==> config.mk <==
export PLATFORM = asap7
export DESIGN_NAME = mem_access_unit
export DESIGN_NICKNAME = d
export VERILOG_FILES = /design/src/rtl/mem_access_unit.sv
export SDC_FILE = /design/constraint.sdc
export NUM_CORES = 1
export LEC_CHECK = 0
export BUFFER_PORTS_ARGS = -buffer_cell BUFx2_ASAP7_75t_R
export CORE_MARGIN = 1
export CORE_UTILIZATION = 58
export CORNER = TC
export CTS_BUF_LIST = BUFx4_ASAP7_75t_R BUFx8_ASAP7_75t_R BUFx16f_ASAP7_75t_R
export DETAILED_ROUTE_END_ITERATION = 8
export PLACE_DENSITY = 0.87
export SETUP_SLACK_MARGIN = 5.0
export SLEW_MARGIN = 15
export SYNTH_ARGS = -nofsm -noshare
export SYNTH_HDL_FRONTEND = slang
export SYNTH_SLANG_ARGS = --single-unit
export TNS_END_PERCENT = 10
==> constraint.sdc <==
# times in ps, capacitances in fF
create_clock -name clk -period 430 [get_ports clk]
set_input_delay 43 -clock clk [delete_from_list [all_inputs] [get_ports clk]]
set_output_delay 43 -clock clk [all_outputs]
set_load 2 [all_outputs]
==> src/rtl/mem_access_unit.sv <==
// EX/MEM pipeline register with a byte/half/word load-store unit on a req/ack data bus.
module mem_access_unit #(
  parameter int unsigned REG_WIDTH = 32,
  parameter int unsigned RD_WIDTH  = 5
) (
  input  logic                 clk,
  input  logic                 reset,
  input  logic                 ex_valid,
  output logic                 ex_ready,
  input  logic [REG_WIDTH-1:0] ex_alu_out,
  input  logic [REG_WIDTH-1:0] ex_store_data,
  input  logic                 ex_mem_read,
  input  logic                 ex_mem_write,
  input  logic [2:0]           ex_mem_size,
  input  logic [RD_WIDTH-1:0]  ex_rd,
  input  logic                 ex_reg_write,
  output logic [REG_WIDTH-1:0] EX_MEM_alu_out,
  output logic                 dmem_req,
  output logic                 dmem_we,
  output logic [REG_WIDTH-1:0] dmem_addr,
  output logic [REG_WIDTH-1:0] dmem_wdata,
  output logic [3:0]           dmem_be,
  input  logic                 dmem_ack,
  input  logic [REG_WIDTH-1:0] dmem_rdata,
  output logic                 wb_valid,
  output logic [RD_WIDTH-1:0]  wb_rd,
  output logic                 wb_reg_write,
  output logic [REG_WIDTH-1:0] wb_data,
  output logic                 misalign_err
);

  localparam int unsigned BYTE_W = 8;
  localparam int unsigned HALF_W = 16;

  typedef enum logic {IDLE, ACCESS} state_t;

  state_t state, next_state;

  // latched instruction fields needed when the memory response arrives
  logic [1:0]          lane_q;
  logic [2:0]          size_q;
  logic [RD_WIDTH-1:0] rd_q;
  logic                reg_write_q;
  logic                store_q;

  logic                   accept;
  logic                   is_mem;
  logic                   misalign;
  logic                   start_access;
  logic                   size_h;
  logic                   size_w;
  logic [REG_WIDTH-1:0]   wdata_lanes;
  logic [3:0]             be_lanes;
  logic [REG_WIDTH-1:0]   load_result;
  logic [BYTE_W-1:0]      load_byte;
  logic [HALF_W-1:0]      load_half;

  // state register
  always_ff @(posedge clk) begin
    if (reset) state <= IDLE;
    else       state <= next_state;
  end

  // next-state logic and accept-side decode
  always_comb begin
    next_state   = state;
    accept       = ex_valid & ex_ready;
    is_mem       = ex_mem_read | ex_mem_write;
    size_h       = (ex_mem_size[1:0] == 2'b01);
    size_w       = ex_mem_size[1];
    misalign     = is_mem & ((size_h & ex_alu_out[0]) | (size_w & (ex_alu_out[1:0] != 2'b00)));
    start_access = accept & is_mem & ~misalign;
    case (state)
      IDLE:    if (start_access) next_state = ACCESS;
      ACCESS:  if (dmem_ack)     next_state = IDLE;
      default: next_state = IDLE;
    endcase
  end

  // store lane replication and byte enables
  always_comb begin
    wdata_lanes = ex_store_data;
    be_lanes    = 4'b1111;
    if (ex_mem_size[1:0] == 2'b00) begin
      wdata_lanes = {(REG_WIDTH/BYTE_W){ex_store_data[BYTE_W-1:0]}};
      be_lanes    = 4'b0001 << ex_alu_out[1:0];
    end else if (ex_mem_size[1:0] == 2'b01) begin
      wdata_lanes = {(REG_WIDTH/HALF_W){ex_store_data[HALF_W-1:0]}};
      be_lanes    = ex_alu_out[1] ? 4'b1100 : 4'b0011;
    end
  end

  // load lane extraction and sign/zero extension
  always_comb begin
    load_byte   = dmem_rdata[{lane_q, 3'b000} +: BYTE_W];
    load_half   = dmem_rdata[{lane_q[1], 4'b0000} +: HALF_W];
    load_result = dmem_rdata;
    if (size_q[1:0] == 2'b00)
      load_result = {{(REG_WIDTH-BYTE_W){~size_q[2] & load_byte[BYTE_W-1]}}, load_byte};
    else if (size_q[1:0] == 2'b01)
      load_result = {{(REG_WIDTH-HALF_W){~size_q[2] & load_half[HALF_W-1]}}, load_half};
  end

  // pipeline register, memory request and write-back outputs
  always_ff @(posedge clk) begin
    if (reset) begin
      ex_ready       <= 1'b1;
      EX_MEM_alu_out <= '0;
      dmem_req       <= 1'b0;
      dmem_we        <= 1'b0;
      dmem_addr      <= '0;
      dmem_wdata     <= '0;
      dmem_be        <= 4'b0000;
      wb_valid       <= 1'b0;
      wb_rd          <= '0;
      wb_reg_write   <= 1'b0;
      wb_data        <= '0;
      misalign_err   <= 1'b0;
      lane_q         <= 2'b00;
      size_q         <= 3'b000;
      rd_q           <= '0;
      reg_write_q    <= 1'b0;
      store_q        <= 1'b0;
    end else begin
      ex_ready     <= (next_state == IDLE);
      wb_valid     <= 1'b0;
      misalign_err <= 1'b0;
      if (accept) begin
        EX_MEM_alu_out <= ex_alu_out;
        lane_q         <= ex_alu_out[1:0];
        size_q         <= ex_mem_size;
        rd_q           <= ex_rd;
        reg_write_q    <= ex_reg_write;
        store_q        <= ex_mem_write;
        if (start_access) begin
          dmem_req   <= 1'b1;
          dmem_we    <= ex_mem_write;
          dmem_addr  <= {ex_alu_out[REG_WIDTH-1:2], 2'b00};
          dmem_wdata <= wdata_lanes;
          dmem_be    <= ex_mem_write ? be_lanes : 4'b0000;
        end else begin
          wb_valid     <= 1'b1;
          wb_rd        <= ex_rd;
          wb_reg_write <= ex_reg_write & ~misalign;
          wb_data      <= ex_alu_out;
          misalign_err <= misalign;
        end
      end
      if ((state == ACCESS) && dmem_ack) begin
        dmem_req     <= 1'b0;
        wb_valid     <= 1'b1;
        wb_rd        <= rd_q;
        wb_reg_write <= reg_write_q & ~store_q;
        wb_data      <= store_q ? EX_MEM_alu_out : load_result;
      end
    end
  end

endmodule

==> flow_summary.toml, run 1 <==
[run_status]
status = "finished, final reports clean"

[timing]
drv_slew = 0
fin_crit_sh_pct = 77.2
tightest_slew_ps = 165
max_slew_margin_pct = 48.4
hold_viol_final = 0
rsz0062_at_grt = "no"
tns_ps = 0
fin_crit_ps = 332
clock.fmax_mhz = 3010
clock_skew_ps = 6.23
setup_viol = 0

[placement]
gp_congestion = 0.577
post_dp_cell_area_sq_um = 134
hpwl_um = 2200
io_buffers = 251

[floorplanning]
core_area_sq_um = 199
boundaryPins = 254
fp.dieH_um = 16.3
die_x_um = 16.3
rows = 52
initial_core_util_pct = 59.3
die_area_sq_um = 265

[global_route]
grt_pass1_wl_um = 5020
top_usage_layer = "M2"
grt_pass1_vias = 9936
use_m4_pct = 5.36
grt_max_degree = 73
globalRouteOverflowTotal = 0
gr-usage-all-layers_pct = 14.7
use_m2_pct = 33.5
use_m3_pct = 28.5

[clock_network]
numCtsBuffers = 17
clockBufferDepth = 2
cts_tree = "built"
htreeDepth = 4
ctsResizeCount = 0
cts.sinks = 152
clk_latency_ps = 108
cts_root_buf = "BUFx4"
path_clk_slew_ps = 15

[yosys]
async_flop_share_pct = 0
synthXorXnorAreaFrac_pct = 0.136
synthTopCellsByArea = "DFFHQNx1 (38%), OA211x2 (12%), AO21x1 (8.0%)"
synth_area_per_cell_sq_um = 0.120
synth_largest_area_cell = "DFFHQNx1"
synthAdderAreaFrac_pct = 0
synth_compound_area_share_pct = 30.3
ys.flop_type = "DFFHQNx1"
syn_area_sq_um = 118
synth.distinct_cells = 36
yosysTopAreaCellShare_pct = 37.5
synth_comb_area_leader = "compound AO/OA/AOI/OAI gates"
ys_seq_area_share_pct = 37.5
syn_inst = 988
ys_warn_count = 1
synth.ff_latch_count = 152
synthSimpleGateAreaFrac_pct = 20.3

[worst_setup_path]
path_buf_inv = 3
setup.worst_path.class = "reg -> reg"
crit_path_top_delay_cell = "DFFHQNx1"
crit_family = "compound AO/OA/AOI/OAI gates"
arrival_ps = 425
crit_chain = "BUFx3 -> INVx3 -> AO211x2 -> AO31x2 -> AO221x1 -> AND5x1 -> BUFx2"
start_kind = "flip-flop"
required_ps = 523
crit_path_end_kind = "flip-flop"
cp_max_fo = 31
critical_path.max_stage_delay_ps = 50

[routing]
routed_wl_um = 3260
avgViaCountPerCell = 7.71
drtPass1Iterations = 4
ant_nets = 0
wire_per_inst_um = 2.32
routed-via-count = 10900
drt_iter0_drc = 395
drc = 0

[power_and_ir_drop]
ir_worst_vdd_uv = 3820
leakagePower_uw = 0.139
powerDensity_mw_per_mm2 = 8960

[layout]
nets = 1402
drive_gt1_share_pct = 51.9
diodes = 0
layout_common_cells = "BUFx2 (353), DFFHQNx1 (152), INVx1 (150)"
fin_area_sq_um = 150
nFillCells = 950
post-route-util_pct = 75.0
syn_to_final_growth_pct = 26.6
layout_commonest_cell = "BUFx2"

[flow_run]
cap_violations = 0

[hold_path]
min_path_type = "in -> reg"
## worst min-delay path: stages
cell    delay [ps]
BUFx2           17
INVx1           10
OR3x1           23
OA21x2          21
NOR2x1           8
## through the flow
step	setup slack (ps)	std cells	hold WS, ps	power [uW]
finish	97.9	1408	3.72	1340
global route	89.0	1408	0.788	1370
CTS	105	1407	0.527	1340
detailed placement	89.5	1274	61.6	796
global placement	93.9	1274	61.3	793
floorplan	167	989	55.2	718
## worst paths after layout
kind,from,endpoint,slack (ps),depth (start not counted)
max,EX_MEM_alu_out[1],wb_data[16],98,7
min,ex_valid,store_q,4,5
max reg2reg,EX_MEM_alu_out[1],wb_data[16],98,7
min reg2reg,state,ex_ready,67,2
## cell type report
class                      instances  area, sq um  share of cell area (%)
tap                              104         3.03                    2.03
clock buffer                      20         6.20                    4.14
timing repair buffer             372         27.6                    18.5
tie                                2       0.0875                  0.0585
sequential                       152         44.3                    29.6
clock inverter                    12         1.60                    1.07
multi-input combinational        593         59.9                    40.1
inverter                         153         6.81                    4.55
## flip-flops by register name, summed over array words and instances, names as in the netlist, 3 cells and up
register and count:
wb_rd 5, dmem_wdata 32, dmem_be 4, wb_data 32, size_q 3, EX_MEM_alu_out 32, rd_q 5, dmem_addr 30
## cell usage after synthesis, types with 3 or more instances
library cell and instances:
AND2x2 52, AND3x1 25, AND5x1 15, AO21x1 108, AO221x1 25, AO22x1 9
AO32x1 9, AOI221x1 3, BUFx2 68, BUFx3 14, BUFx4f 3, BUFx6f 4
DFFHQNx1 152, INVx1 151, NAND2x1 33, NOR2x1 10, OA211x2 122, OA21x2 32
OAI21x1 6, OR2x2 56, OR3x1 72
## cell families (layout without fill, tap and decap cells)
| group | Yosys count | count (layout) |
|---|---|---|
| buffers and inverters | 242 | 557 |
| AOI/OAI and AO/OA | 324 | 324 |
| and+or+nand+nor | 268 | 268 |
| xor gates and xnor gates | 1 | 1 |
| DFF | 152 | 152 |
| other | 1 | 2 |
## what timing repair did
item	CTS	global route
hold buffers	101	1
hold endpoints to repair	119	2
setup buffers	0	0
## power by group
group / switching, uW / internal [uW] / total (uW)
clock network: 208 / 326 / 535
logic: 161 / 159 / 319
registers: 15.8 / 471 / 487
total: 385 / 956 / 1340
## routing by layer
| metal | part of all wire [%] | wire [um] | vias to the layer above |
|---|---|---|---|
| M1 | - | - | 4025 |
| M2 | 32 | 1040 | 5570 |
| M3 | 47 | 1530 | 1087 |
| M4 | 16 | 537 | 173 |
| M5 | 4.7 | 153 | 0 |
| M6 | 0 | 0 | 0 |
| M7 | 0 | 0 | - |
(Power assumes the default switching activity.)
==> inputs of run 2 (changes only) <==
--- a/config.mk
+++ b/config.mk
@@ -7,11 +7,11 @@
 export LEC_CHECK = 0
 export BUFFER_PORTS_ARGS = -buffer_cell BUFx2_ASAP7_75t_R
 export CORE_MARGIN = 1
-export CORE_UTILIZATION = 58
+export CORE_UTILIZATION = 49
 export CORNER = TC
 export CTS_BUF_LIST = BUFx4_ASAP7_75t_R BUFx8_ASAP7_75t_R BUFx16f_ASAP7_75t_R
 export DETAILED_ROUTE_END_ITERATION = 8
-export PLACE_DENSITY = 0.87
+export PLACE_DENSITY = 0.79
 export SETUP_SLACK_MARGIN = 5.0
 export SLEW_MARGIN = 15
 export SYNTH_ARGS = -nofsm -noshare
==> constraint.sdc (replaced) <==
# times in ps, capacitances in fF
create_clock -name clk -period 290 [get_ports clk]
set_input_delay 29 -clock clk [delete_from_list [all_inputs] [get_ports clk]]
set_output_delay 29 -clock clk [all_outputs]
set_load 2 [all_outputs]
==> run 2 against run 1 <==
Clock skew up 2.7 ps. Sequential share of layout area down 1.8 points. Largest power group unchanged. Via count up 4.9%. Maximum frequency up 16%. Die area up 16%. Sequential power up 48%. Count of clock-buffer cells in the layout up 1. Critical path depth down 1. Setup slack worse by 95 ps. Highest routed layer unchanged. Power up 52%. Critical endpoint is now wb_data[12]. Hold slack worse by 1.7 ps.
==> flow_summary.toml, run 2 (synthesized netlist as in run 1, its figures left out) <==
[floorplanning]
boundaryPins = 254
rows = 57
core_area_sq_um = 239
fp.dieH_um = 17.5
die_area_sq_um = 307
die_x_um = 17.5
initial_core_util_pct = 49.6

[clock_network]
clockBufferDepth = 2
clk_latency_ps = 109
cts_root_buf = "BUFx4"
numCtsBuffers = 17
path_clk_slew_ps = 16
cts.sinks = 152
cts_tree = "built"
htreeDepth = 4

[timing]
clock.fmax_mhz = 3480
max_slew_margin_pct = 65.8
tightest_slew_ps = 110
fin_crit_sh_pct = 99.0
clock_skew_ps = 8.89
rsz0062_at_grt = "yes"
setup_viol = 0
drv_slew = 0
whs_ps = 2.00
fin_crit_ps = 287
hold_viol_final = 0
tns_ps = 0

[worst_setup_path]
required_ps = 390
endpoint = "wb_data[12]"
crit_path_end_kind = "flip-flop"
reg2reg_to = "wb_data[12]"
cp_max_fo = 8
timing.rr.start = "size_q[0]"
r2r_cells = 6
critical_path.max_stage_delay_ps = 75
rrSetupSlack_ps = 3
crit_chain = "AND2x2 -> AND3x1 -> AO221x1 -> OR3x1 -> AO32x1 -> BUFx2"
cp-startpoint = "size_q[0]"
start_kind = "flip-flop"
arrival_ps = 387
crit_path_top_delay_cell = "DFFHQNx2"
setup.worst_path.class = "reg -> reg"

[hold_path]
hp-start = "ex_rd[3]"
hold_depth = 5
min_path_type = "in -> reg"

[layout]
multi_input_area_sq_um = 60.2
drive_gt1_share_pct = 55.8
layout_common_cells = "BUFx2 (440), DFFHQNx1 (150), INVx1 (150)"
fin_area_sq_um = 159
nFillCells = 1183
final-seq-area_sq_um = 44.4
biggestRegsByFlops = "EX_MEM_alu_out x32, dmem_wdata x32, wb_data x32"
nets = 1513
finalNonFillerCells = 1529
diodes = 0
layout_commonest_cell = "BUFx2"
syn_to_final_growth_pct = 34.8

[routing]
drc = 0
routed-via-count = 11400
avgViaCountPerCell = 7.45
routed_wl_um = 3530
ant_nets = 0
wire_per_inst_um = 2.31
drtPass1Iterations = 4
drt_iter0_drc = 281

[global_route]
grt_pass1_vias = 10400
grt_max_degree = 64
gr-usage-all-layers_pct = 13.6
globalRouteOverflowTotal = 0
grt_pass1_wl_um = 5330

[flow_run]
cap_violations = 0

[power_and_ir_drop]
leakagePower_uw = 0.149
ir_worst_vdd_uv = 7060
powerDensity_mw_per_mm2 = 12800
power.total_uw = 2030

[placement]
place_inst = 1304
post_dp_cell_area_sq_um = 137
io_buffers = 251
hpwl_um = 2330
gp_congestion = 0.605

[run_status]
status = "finished, final reports clean"
run 2: changes by cell type in the layout (fill, tap and decap cells not counted), sizes merged:
cell     before  now
BUF         392  503
INV         163  160
CKINVDC       2    4
AO31          1    2
run 2: layer usage:
metal / track usage (%) / vias to the layer above / wire (um)
M5: 3.73 / 0 / 149
M6: 0 / 0 / 0
M4: 4.30 / 185 / 503
M1: - / 4250 / -
M7: 0 / - / 0
M2: 30.6 / 5866 / 1170
M3: 27.7 / 1087 / 1700
run 2: cell type report:
| type | instances | share of cell area (%) |
|---|---|---|
| Clock inverter | 11 | 1.24 |
| Multi-Input combinational cell | 594 | 37.8 |
| Tap cell | 114 | 2.09 |
| Inverter | 153 | 4.27 |
| Sequential cell | 152 | 27.8 |
| Timing Repair Buffer | 482 | 22.8 |
| Tie cell | 2 | 0.0549 |
| Clock buffer | 21 | 3.95 |
run 2: timing repair:
| action | in CTS | in global routing |
|---|---|---|
| gates cloned | 0 | 1 |
| setup buffers | 1 | 2 |
| hold endpoints to repair | 148 | 3 |
| hold buffers | 186 | 3 |
| resized for setup | 3 | 2 |
| setup endpoints to repair | 2 | 9 |
run 2: how the worst min path moves through the flow:
stage	endpoint	slack, ps
finish	wb_rd[3]	2
global route	wb_rd[3]	0.5
CTS	EX_MEM_alu_out[17]	0.2
detailed placement	wb_data[9]	61
global placement	wb_data[9]	61
floorplan	wb_rd[4]	41
run 2: stage by stage:
step	setup slack, ps	utilization (%)
floorplan	27.2	-
global placement	24.0	57.3
detailed placement	21.4	57.3
CTS	5.59	66.5
global route	0.405	66.8
finish	2.85	66.8
run 2: power by group:
group	switching [uW]	internal, uW
registers	23.9	698
clock network	314	490
logic	250	258
run 2: critical path: cells and delay by family (launching register included):
family                 cells  cell delay (ps)
flip-flops                 1               75
AO/OA/AOI/OAI              2               85
AND/OR/NAND/NOR            3               99
buffers and inverters      1               19
